==> src/rtl/sym_ser_if.sv <==
// sym_ser_if: word-in / symbol-out handshake bundle for symbol_serializer
interface sym_ser_if;
  logic        in_valid;
  logic        in_ready;
  logic [49:0] in_data;
  logic [3:0]  in_count;
  logic        out_valid;
  logic        out_ready;
  logic [4:0]  out_sym;
  logic        out_last;
  logic        err;
  modport slave (
    input  in_valid, in_data, in_count, out_ready,
    output in_ready, out_valid, out_sym, out_last, err
  );
  modport master (
    output in_valid, in_data, in_count, out_ready,
    input  in_ready, out_valid, out_sym, out_last, err
  );
endinterface

==> src/rtl/symbol_serializer.sv <==
// symbol_serializer: splits a 50-bit word into up to ten 5-bit symbols; SYM_SER_OVERLAP_EN enables zero-bubble reload
module symbol_serializer (
  input  logic     clk,
  input  logic     rst,
  sym_ser_if.slave bus
);
  typedef enum logic {IDLE, DRAIN} state_t;
  state_t      state, state_nx;
  logic [49:0] buffer;
  logic [3:0]  rem;
  logic        last_q, err_q;
  logic        legal, take, load, drop, done, shift;
  assign legal = bus.in_count != 4'd0 && bus.in_count <= 4'd10;
  assign take  = bus.in_valid & bus.in_ready;
  assign load  = take & legal;
  assign drop  = take & ~legal;
  assign done  = state == DRAIN && bus.out_ready && rem == 4'd1;
  assign shift = state == DRAIN && bus.out_ready && rem > 4'd1;
  assign bus.out_sym  = buffer[4:0];
  assign bus.out_last = last_q;
  assign bus.err      = err_q;
  // state register
  always_ff @(posedge clk or posedge rst)
    if (rst) state <= IDLE;
    else     state <= state_nx;
  // next state: a new word can only start from IDLE or on the final symbol
  always_comb begin
    state_nx = (state == IDLE || done) ? (load ? DRAIN : IDLE) : state;
  end
  // outputs: accept only when nothing is pending (or on the last symbol when overlapping)
  always_comb begin
`ifdef SYM_SER_OVERLAP_EN
    bus.in_ready  = state == IDLE ? ~rst : bus.out_ready & (rem == 4'd1);
`else
    bus.in_ready  = state == IDLE & ~rst;
`endif
    bus.out_valid = state == DRAIN;
  end
  // datapath: capture word, shift one symbol out per accepted transfer, flag dropped words
  always_ff @(posedge clk or posedge rst)
    if (rst) begin
      buffer <= '0;
      rem    <= '0;
      last_q <= 1'b0;
      err_q  <= 1'b0;
    end else begin
      err_q <= drop;
      if (load) begin
        buffer <= bus.in_data;
        rem    <= bus.in_count;
        last_q <= bus.in_count == 4'd1;
      end else if (shift) begin
        buffer <= {5'd0, buffer[49:5]};
        rem    <= rem - 4'd1;
        last_q <= rem == 4'd2;
      end
    end
endmodule

==> src/flat_wrapper.sv <==
// flat-port wrapper written by rule: the top's interface ports become plain ports
module symbol_serializer_flat 
  (clk, rst, bus_in_valid, bus_in_data, bus_in_count, bus_out_ready, bus_in_ready, bus_out_valid, bus_out_sym, bus_out_last, bus_err);
  sym_ser_if bus_i ();
  input  logic clk;
  input  logic rst;
  input wire logic [$bits(bus_i.in_valid)-1:0] bus_in_valid;
  input wire logic [$bits(bus_i.in_data)-1:0] bus_in_data;
  input wire logic [$bits(bus_i.in_count)-1:0] bus_in_count;
  input wire logic [$bits(bus_i.out_ready)-1:0] bus_out_ready;
  output wire logic [$bits(bus_i.in_ready)-1:0] bus_in_ready;
  output wire logic [$bits(bus_i.out_valid)-1:0] bus_out_valid;
  output wire logic [$bits(bus_i.out_sym)-1:0] bus_out_sym;
  output wire logic [$bits(bus_i.out_last)-1:0] bus_out_last;
  output wire logic [$bits(bus_i.err)-1:0] bus_err;
  assign bus_i.in_valid = bus_in_valid;
  assign bus_i.in_data = bus_in_data;
  assign bus_i.in_count = bus_in_count;
  assign bus_i.out_ready = bus_out_ready;
  assign bus_in_ready = bus_i.in_ready;
  assign bus_out_valid = bus_i.out_valid;
  assign bus_out_sym = bus_i.out_sym;
  assign bus_out_last = bus_i.out_last;
  assign bus_err = bus_i.err;
  symbol_serializer u_core (.clk(clk), .rst(rst), .bus(bus_i));
endmodule
==> config.mk <==
export PLATFORM = asap7
export DESIGN_NAME = symbol_serializer_flat
export DESIGN_NICKNAME = d
export VERILOG_FILES = /design/src/rtl/sym_ser_if.sv /design/src/rtl/symbol_serializer.sv /design/src/flat_wrapper.sv
export SDC_FILE = /design/constraint.sdc
export NUM_CORES = 1
export LEC_CHECK = 0
export BUFFER_PORTS_ARGS = -buffer_cell BUFx2_ASAP7_75t_R
export CAP_MARGIN = 10
export CORE_AREA = 1 1 11.1 11.3
export CORNER = TC
export DETAILED_ROUTE_END_ITERATION = 12
export DIE_AREA = 0 0 12.1 12.3
export GPL_TIMING_DRIVEN = 1
export PLACE_DENSITY = 0.78
export SYNTH_ARGS = -nofsm -noshare
export SYNTH_HDL_FRONTEND = slang
export SYNTH_SLANG_ARGS = --single-unit
==> constraint.sdc <==
# times in ps, capacitances in fF
create_clock -name clk -period 400 [get_ports clk]
set_input_delay 40 -clock clk [delete_from_list [all_inputs] [get_ports clk]]
set_output_delay 40 -clock clk [all_outputs]
set_load 1 [all_outputs]
==> flow_metrics.env, run 1 <==
export IMPL_viasPerCell=7.04
export IMPL_period_share_pct=75.2
export IMPL_drc=0
export IMPL_initial_core_util_pct=48.9
export IMPL_timing_rr_end="u_core.rem[2]$_DFFE_PP0P_"
export IMPL_ir_drop_mv=5.59
export IMPL_netlist_area_um2=49.0
export IMPL_grt_pass1_vias=3565
export IMPL_gp_congestion=0.534
export IMPL_hold_violations=0
export IMPL_worstSetupPathType="reg2reg"
export IMPL_synthCells=341
export IMPL_clk_latency_ps=59
export IMPL_syn_area_per_cell_um2=0.144
export IMPL_p_leak_nw=38.0
export IMPL_yosysTopAreaCell="DFFASRHQNx1"
export IMPL_slew_headroom_pct=46.4
export IMPL_ys_ff_latch=57
export IMPL_vias=3680
export IMPL_n_antenna_cell=0
export IMPL_dieWidth_um=12.1
export IMPL_min_period_ps=301
export IMPL_final_antenna_net_count=0
export IMPL_dp_cells=505
export IMPL_m4_length_um=97
export IMPL_hold_end="u_core.rem[3]$_DFFE_PP0P_"
export IMPL_fill_cells=536
export IMPL_grt_pass1_wl_um=1680
export IMPL_fp_dieArea_um2=149
export IMPL_clock_skew_ps=4.79
export IMPL_clock_sinks=57
export IMPL_crit_required_ps=453
export IMPL_layout_drive_gt1_share_pct=33.9
export IMPL_hp_start="bus_in_count[3]"
export IMPL_rsz0062_at_grt="no"
export IMPL_tns_ps=0
export IMPL_yosys_warnings=1
export IMPL_path_clk_slew_ps=25
export IMPL_hold_path_class="in2reg"
export IMPL_placed_cell_area_um2=55.9
export IMPL_floorplan_rows=37
export IMPL_r2r_cells=5
export IMPL_root_buffer="BUFx2"
export IMPL_syn_to_final_growth_pct=17.3
export IMPL_slew_violations=0
export IMPL_grt_max_degree=59
export IMPL_rr_startpoint="u_core.rem[1]$_DFFE_PP0P_"
export IMPL_crit_path_end_kind="flop"
export IMPL_m2Wirelength_um=387
export IMPL_setup_viol_count_final=0
export IMPL_cts_buffer_depth=2
export IMPL_cts_setup_buffers=0
export IMPL_cts_tree="done"
export IMPL_hpwl_um=682
export IMPL_m3WireLength_um=492
export IMPL_start_kind="flop"
export IMPL_die_y_um=12.3
export IMPL_drt_iter0_markers=151
export IMPL_num_io_pins=67
export IMPL_final_cell_area_um2=57.5
export IMPL_wirelength_um=1020
export IMPL_track_usage_pct=8.61
export IMPL_synth_area_top_cells="DFFASRHQNx1 44%, AOI21x1 11%, AND4x1 10%"
export IMPL_hold_depth=3
export IMPL_rrSetupSlack_ps=99
export IMPL_crit_arrival_ps=354
export IMPL_synth_top_area_share_pct=44.1
export IMPL_status="finished, final reports clean"
export IMPL_core_um2=100
export IMPL_wl_per_cell_um=1.95
export IMPL_maxCapViolCount=0
export IMPL_h_tree_depth=3
export IMPL_max_clock_freq_ghz=3.33
export IMPL_ff_latch_area_um2=21.6
export IMPL_nets=505
export IMPL_crit_fanout=47
export IMPL_final_cells=523
export IMPL_p_per_area_nw_per_um2=15300
export IMPL_yosysSeqAreaShare_pct=44.1
export IMPL_dr_pass1_iters=6
export IMPL_multiInputGateArea_um2=23.0
export IMPL_overflow=0
export IMPL_numPortBuffers=66
export IMPL_ys_types=22
export IMPL_whs_ps=9.25
export IMPL_worstMarginPinSlew_ps=171
export IMPL_numCtsBuffers=9
==> per-layer routing <==
metal  vias up  part of all wire [%]  GRT usage (%)
M7           -                     0              0
M2        2010                    38           20.2
M4          44                   9.5           2.53
M3         232                    48           16.3
M6           0                     0              0
M5           0                   4.1           3.47
M1        1394                     -              -
==> state kept, by name (all words and copies together), names as in the netlist <==
signal,cells
u_core.buffer,50
u_core.bus.err,1
u_core.bus.out_last,1
u_core.bus.out_valid,1
u_core.rem,4
==> synthesized netlist by cell type <==
master / count
AOI21x1: 48
NOR2x1: 3
OAI21x1: 1
AO221x1: 2
OR4x1: 1
OA21x2: 7
NAND2x2: 1
AO21x2: 43
XNOR2x2: 2
NAND3x1: 2
INVx1: 19
TIEHIx1: 1
BUFx3: 6
BUFx6f: 6
BUFx2: 29
AND2x2: 5
AO32x1: 6
OR3x1: 1
AND3x1: 48
DFFASRHQNx1: 57
AO21x1: 5
AND4x1: 48
==> through the flow <==
step / setup WS (ps) / util, % / total power [mW]
after detailed placement: 110 / 55.7 / 0.778
after CTS: 103 / 57.3 / 0.881
final: 99.3 / 57.3 / 0.880
after global routing: 91.4 / 57.3 / 0.913
after global placement: 115 / 55.7 / 0.770
after floorplan: 11.7 / - / 0.739
==> power breakdown <==
| part | internal, mW | switching [mW] | leakage [nW] | total [mW] |
|---|---|---|---|---|
| sequential | 0.295 | 0.0680 | 10.3 | 0.363 |
| clock | 0.0498 | 0.0549 | 1.40 | 0.105 |
| combinational | 0.211 | 0.201 | 26.3 | 0.412 |
| total | 0.556 | 0.324 | 38.0 | 0.880 |
==> worst max-delay path by stage <==
stage	start	to	slack (ps)	cells past startpoint
floorplan	rst	u_core.buffer[10]$_DFFE_PP0P_	12	5
global placement	u_core.rem[1]$_DFFE_PP0P_	u_core.rem[2]$_DFFE_PP0P_	115	5
detailed placement	u_core.rem[1]$_DFFE_PP0P_	u_core.rem[2]$_DFFE_PP0P_	110	5
CTS	u_core.rem[1]$_DFFE_PP0P_	u_core.rem[2]$_DFFE_PP0P_	103	5
global route	u_core.rem[1]$_DFFE_PP0P_	u_core.rem[2]$_DFFE_PP0P_	91	5
finish	u_core.rem[1]$_DFFE_PP0P_	u_core.rem[2]$_DFFE_PP0P_	99	5
==> layout by cell type (no fill, tap or decap) <==
master / n
DFFASRHQNx1: 57
OR3x1: 1
AO21x1: 5
AND2x2: 5
NAND3x1: 2
AO221x1: 2
AOI21x1: 48
BUFx6f: 3
OAI21x1: 1
NAND2x2: 1
TIEHIx1: 57
AO32x1: 6
AND4x1: 48
NOR2x1: 3
AND3x1: 48
OR4x1: 1
XNOR2x2: 2
BUFx2: 81
INVx2: 1
BUFx3: 6
OA21x2: 7
AO21x2: 43
BUFx8: 3
INVx1: 18
==> worst max-delay path: stages (launching register included) <==
cell and delay (ps):
DFFASRHQNx1 83, NAND3x1 34, BUFx3 65, AND4x1 49, XNOR2x2 37, AO21x2 23
==> what timing repair did <==
item                      CTS  global route
hold endpoints to repair    4             1
gates resized for setup     0             0
hold buffers                4             1
==> area by class of cell <==
| class | count | area share (%) |
|---|---|---|
| repair buffers | 80 | 10.7 |
| clock buffers | 13 | 2.18 |
| multi-input cells | 223 | 40.0 |
| well taps | 74 | 3.75 |
| tie cells | 57 | 4.33 |
| flip-flops and latches | 57 | 37.6 |
| inverters | 19 | 1.47 |
==> cell families (layout without fill, tap and decap cells) <==
kind of cell              after synthesis  in the layout  synth area share (%)
AOI/OAI and AO/OA                     112            112                  25.0
and+or+nand+nor                       109            109                  21.3
buffers and inverters                  60            112                  8.86
DFF                                    57             57                  44.1
xor gates and xnor gates                2              2                 0.654
other                                   1             57                0.0892
No activity file was read; power rests on OpenSTA's default activity.
==> run 2: changes to the inputs <==
Settings changed: PLACE_DENSITY 0.78 to 0.81.
Clock period 400 ps to 260 ps, I/O delays scaled along.
==> run 2 against run 1 <==
  * Core utilization rose by 5.5 points
  * Final area is 9.6% higher
  * Total power rose by 63%
  * Clock skew grew 0.50 ps
  * Critical path type unchanged
==> flow_metrics.env, run 2 (synthesis results as in run 1) <==
export IMPL_status="finished, final reports clean"
export IMPL_rsz0062_at_grt="no"
export IMPL_fp_dieArea_um2=149
export IMPL_final_cells=588
export IMPL_numCtsBuffers=9
export IMPL_timing_rr_end="u_core.buffer[35]$_DFFE_PP0P_"
export IMPL_nets=568
export IMPL_min_period_ps=249
export IMPL_dr_pass1_iters=4
export IMPL_root_buffer="BUFx2"
export IMPL_m4_length_um=109
export IMPL_grt_pass1_vias=3771
export IMPL_whs_ps=7.40
export IMPL_layout_drive_gt1_share_pct=42.4
export IMPL_n_antenna_cell=0
export IMPL_grt_max_degree=58
export IMPL_cts_buffer_depth=2
export IMPL_wirelength_um=1040
export IMPL_wl_per_cell_um=1.77
export IMPL_p_per_area_nw_per_um2=22800
export IMPL_drc=0
export IMPL_cts_tree="done"
export IMPL_start_kind="flop"
export IMPL_largest_reg_flops=50
export IMPL_syn_to_final_growth_pct=28.6
export IMPL_initial_core_util_pct=48.9
export IMPL_worst_slack_ps=11.3
export IMPL_worstMarginPinSlew_ps=164
export IMPL_h_tree_depth=3
export IMPL_hold_end="u_core.rem[0]$_DFFE_PP0P_"
export IMPL_clock_sinks=57
export IMPL_switchingPower_mw=0.516
export IMPL_viasPerCell=6.78
export IMPL_layout_common_cells="133 x BUFx2, 57 x DFFASRHQNx1, 57 x TIEHIx1"
export IMPL_hold_depth=4
export IMPL_reg_top3="u_core.buffer (50), u_core.rem (4)"
export IMPL_tns_ps=0
export IMPL_utilization_pct=62.8
export IMPL_m2Wirelength_um=362
export IMPL_p_leak_nw=44.3
export IMPL_max_clock_freq_ghz=4.02
export IMPL_core_um2=100
export IMPL_dp_cells=515
export IMPL_crit_required_ps=317
export IMPL_period_share_pct=95.6
export IMPL_crit_arrival_ps=306
export IMPL_drt_iter0_markers=207
export IMPL_slew_headroom_pct=48.7
export IMPL_hold_path_class="in2reg"
export IMPL_gp_congestion=0.535
export IMPL_clock_skew_ps=5.29
export IMPL_clkPwrFrac_pct=13.7
export IMPL_hpwl_um=724
export IMPL_rrSetupSlack_ps=11
export IMPL_crit_path_end_kind="flop"
export IMPL_track_usage_pct=8.62
export IMPL_numPortBuffers=66
export IMPL_combPwrFrac_pct=47.5
export IMPL_hold_violations=0
export IMPL_m3WireLength_um=524
export IMPL_dieWidth_um=12.1
export IMPL_internal_power_mw=0.920
export IMPL_cts_setup_buffers=0
export IMPL_clk_latency_ps=61
export IMPL_maxCapViolCount=0
export IMPL_rr_startpoint="u_core.rem[1]$_DFFE_PP0P_"
export IMPL_final_antenna_net_count=0
export IMPL_dp_slack_ps=20.5
export IMPL_ir_drop_mv=8.17
export IMPL_hp_start="bus_in_count[0]"
export IMPL_num_io_pins=67
export IMPL_overflow=0
export IMPL_setup_viol_count_final=0
export IMPL_p_sw_share_pct=35.9
export IMPL_grt_pass1_wl_um=1690
export IMPL_top_layer_used="M5"
export IMPL_top_register="u_core.buffer"
export IMPL_r2r_cells=6
export IMPL_worstSetupPathType="reg2reg"
export IMPL_slew_violations=0
export IMPL_mostFrequentLayoutCell="BUFx2"
export IMPL_p_seq_share_pct=38.9
export IMPL_path_clk_slew_ps=29
export IMPL_die_y_um=12.3
export IMPL_fill_cells=532
export IMPL_floorplan_rows=37
export IMPL_vias=3989
export IMPL_crit_fanout=26
[run 2: changes by cell type in the layout (fill, tap and decap cells not counted), sizes merged]
cell  delta
BUF     +64
INV      +1
[run 2: how the worst max path moves through the flow]
stage	slack, ps	end	cells past startpoint	from
floorplan	16	u_core.buffer[10]$_DFFE_PP0P_	5	rst
global placement	24	u_core.buffer[0]$_DFFE_PP0P_	6	u_core.rem[2]$_DFFE_PP0P_
detailed placement	20	u_core.buffer[41]$_DFFE_PP0P_	6	u_core.rem[2]$_DFFE_PP0P_
CTS	3	bus_out_valid	3	u_core.bus.out_valid$_DFFE_PP0P_
global route	4	u_core.buffer[0]$_DFFE_PP0P_	6	u_core.rem[1]$_DFFE_PP0P_
finish	11	u_core.buffer[35]$_DFFE_PP0P_	6	u_core.rem[1]$_DFFE_PP0P_
[run 2: area by class of cell]
cell class | instances | area [um2] | area share (%)
clock buffer | 14 | 1.56 | 2.48
clock inverter | 1 | 0.0729 | 0.116
inverter | 19 | 0.875 | 1.39
multi-input combinational | 223 | 23.0 | 36.5
sequential | 57 | 21.6 | 34.3
tap | 74 | 2.16 | 3.42
tie | 57 | 2.49 | 3.96
timing repair buffer | 143 | 11.2 | 17.8
[run 2: critical path, cell delays in order (launching register included)]
cell and delay (ps):
DFFASRHQNx1 71, NAND3x1 30, BUFx6f 34, BUFx6f 30, AND4x1 35, AOI21x1 10
AO21x2 26
[run 2: repair_timing]
| item | 4_1_cts | 5_1_grt |
|---|---|---|
| hold buffers | 53 | 5 |
| endpoints found under the hold margin | 52 | 5 |
| gates resized for setup | 1 | 3 |
| endpoints found under the setup margin | 1 | 1 |
[run 2: through the flow]
stage	total power [mW]	cell area [um2]
after global routing	1.48	63.0
after global placement	1.21	57.1
after floorplan	1.14	51.5
after detailed placement	1.23	57.1
after CTS	1.43	62.6
final	1.44	63.0
[run 2: metal layers]
layer | vias up | GRT usage, %
M3 | 270 | 17.3
M2 | 2149 | 19.1
M1 | 1522 | -
M4 | 48 | 2.66
M5 | 0 | 3.24
M7 | - | 0
M6 | 0 | 0
[run 2: power by group through the flow]
stage	clock, mW	combinational (mW)	sequential [mW]
finish	0.196	0.681	0.558
global route	0.203	0.712	0.565
CTS	0.196	0.678	0.557
detailed placement	0	0.661	0.565
global placement	0	0.650	0.564
floorplan	0	0.585	0.551
==> run 3: changes to the inputs <==
Settings changed: REMOVE_ABC_BUFFERS from default to 1.
==> run 3 against run 2 <==
  * Maximum frequency down 2.4%
  * Sequential share of layout area up 0.32 points
  * Clock-buffer cell count down 1
  * Critical path depth down 1
  * Final cell count down 0.34%
  * Core utilization down 0.58 points
  * Total power down 2.1%
  * Global-route usage up 0.13 points
  * Non-clock buffer count down 3
  * Critical endpoint is now u_core.buffer[44]$_DFFE_PP0P_
  * Largest cell class unchanged
==> flow_metrics.env, run 3 (synthesis results as in run 1) <==
export IMPL_fp_dieArea_um2=149
export IMPL_clock_skew_ps=6.10
export IMPL_drt_iter0_markers=162
export IMPL_hold_path_class="in2reg"
export IMPL_top_usage_layer="M2"
export IMPL_cts_tree="done"
export IMPL_max_clock_freq_ghz=3.92
export IMPL_numPortBuffers=66
export IMPL_worstSetupPathType="reg2reg"
export IMPL_maxCapViolCount=0
export IMPL_num_io_pins=67
export IMPL_wl_per_cell_um=1.77
export IMPL_overflow=0
export IMPL_max_stage_delay_ps=76
export IMPL_fill_cells=558
export IMPL_m2_usage_pct=20.3
export IMPL_die_y_um=12.3
export IMPL_n_antenna_cell=0
export IMPL_vias=3992
export IMPL_grt_pass1_wl_um=1740
export IMPL_initial_core_util_pct=48.9
export IMPL_cts_resized=0
export IMPL_min_period_ps=255
export IMPL_crit_required_ps=319
export IMPL_slew_violations=0
export IMPL_cpMaxStageDelayCell="DFFASRHQNx1"
export IMPL_reg_top3="u_core.buffer (50), u_core.rem (4)"
export IMPL_clock_sinks=57
export IMPL_cts_buffer_depth=2
export IMPL_crit_buf_inv=1
export IMPL_path_clk_slew_ps=35
export IMPL_grt_max_degree=58
export IMPL_dieWidth_um=12.1
export IMPL_core_um2=100
export IMPL_drc=0
export IMPL_floorplan_rows=37
export IMPL_hpwl_um=660
export IMPL_grtUsagem4_pct=3.03
export IMPL_syn_to_final_growth_pct=27.4
export IMPL_rsz0062_at_grt="no"
export IMPL_root_buffer="BUFx2"
export IMPL_clk_latency_ps=63
export IMPL_ir_drop_mv=7.19
export IMPL_p_per_area_nw_per_um2=22500
export IMPL_layout_drive_gt1_share_pct=42.2
export IMPL_tns_ps=0
export IMPL_viasPerCell=6.81
export IMPL_h_tree_depth=3
export IMPL_whs_ps=4.65
export IMPL_status="finished, final reports clean"
export IMPL_dr_pass1_iters=4
export IMPL_p_leak_nw=43.3
export IMPL_hold_violations=0
export IMPL_grt_pass1_vias=3827
export IMPL_crit_chain="NAND3x1 > BUFx6f > AND4x1 > AOI21x1 > AO21x2"
export IMPL_period_share_pct=98.0
export IMPL_crit_path_end_kind="flop"
export IMPL_setup_viol_count_final=0
export IMPL_nets=565
export IMPL_crit_family="simple AND/OR/NAND/NOR gates"
export IMPL_crit_fanout=39
export IMPL_layout_common_cells="134 x BUFx2, 57 x DFFASRHQNx1, 57 x TIEHIx1"
export IMPL_numCtsBuffers=9
export IMPL_largest_reg_flops=50
export IMPL_gp_congestion=0.513
export IMPL_mostFrequentLayoutCell="BUFx2"
export IMPL_start_kind="flop"
export IMPL_final_cell_area_um2=62.4
export IMPL_final_antenna_net_count=0
export IMPL_track_usage_pct=8.75
export IMPL_grtUsagem3_pct=17.1
export IMPL_placed_cell_area_um2=56.6
export IMPL_top_register="u_core.buffer"
export IMPL_slew_headroom_pct=41.9
export IMPL_wirelength_um=1040
export IMPL_worstMarginPinSlew_ps=186
export IMPL_crit_arrival_ps=314
run 3: cell types whose count changed in the layout (fill, tap and decap cells not counted), sizes merged:
cell  before  now
INV       20   22
BUF      157  153
run 3: worst reg2reg max path: stages, from the launching register on:
cell and delay (ps):
DFFASRHQNx1 76, NAND3x1 40, BUFx6f 36, AND4x1 65, AOI21x1 12, AO21x2 25
run 3: final timing paths:
| check | endpoint | cells after the start | startpoint | slack [ps] |
|---|---|---|---|---|
| min reg2reg | u_core.buffer[5]$_DFFE_PP0P_ | 2 | u_core.buffer[5]$_DFFE_PP0P_ | 75 |
| max in group asynchronous | u_core.buffer[6]$_DFFE_PP0P_ | 3 | rst | 192 |
| min in group asynchronous | u_core.buffer[11]$_DFFE_PP0P_ | 3 | rst | 12 |
| max | u_core.buffer[44]$_DFFE_PP0P_ | 5 | u_core.rem[2]$_DFFE_PP0P_ | 5 |
| min | u_core.buffer[3]$_DFFE_PP0P_ | 4 | bus_in_data[3] | 5 |
| max reg2reg | u_core.buffer[44]$_DFFE_PP0P_ | 5 | u_core.rem[2]$_DFFE_PP0P_ | 5 |
run 3: metal layers:
layer,vias up,routed length [um]
M6,0,0
M7,-,0
M3,301,502
M5,0,32
M1,1517,-
M4,35,137
M2,2139,367
run 3: metrics by stage:
| stage | total power [mW] | std cells | utilization [%] | worst slack (ps) |
|---|---|---|---|---|
| 2_1_floorplan | 1.08 | 356 | - | -290 |
| 3_3_place_gp | 1.19 | 512 | 56.5 | 21.3 |
| 3_5_place_dp | 1.21 | 512 | 56.5 | 17.5 |
| 4_1_cts | 1.41 | 585 | 62.1 | 11.5 |
| 5_1_grt | 1.46 | 586 | 62.2 | 0.979 |
| 6_report | 1.41 | 586 | 62.2 | 5.21 |
run 3: layout make-up:
class	instances	area [um2]	share of cell area, %
inverters	19	0.860	1.38
repair buffers	140	10.7	17.2
clock inverters	3	0.248	0.397
clock buffers	13	1.31	2.10
flip-flops and latches	57	21.6	34.6
tie cells	57	2.49	3.99
multi-input cells	223	23.0	36.9
well taps	74	2.16	3.46
run 3: what timing repair did:
| item | 4_1_cts | 5_1_grt |
|---|---|---|
| hold buffers | 57 | 1 |
| hold endpoints to repair | 52 | 1 |
| setup buffers | 0 | 0 |
run 3: where the power goes:
part / switching [mW] / total, mW / leakage [nW] / internal, mW
sequential: 0.0987 / 0.553 / 10.3 / 0.454
clock: 0.102 / 0.190 / 1.82 / 0.0882
combinational: 0.315 / 0.663 / 31.1 / 0.348
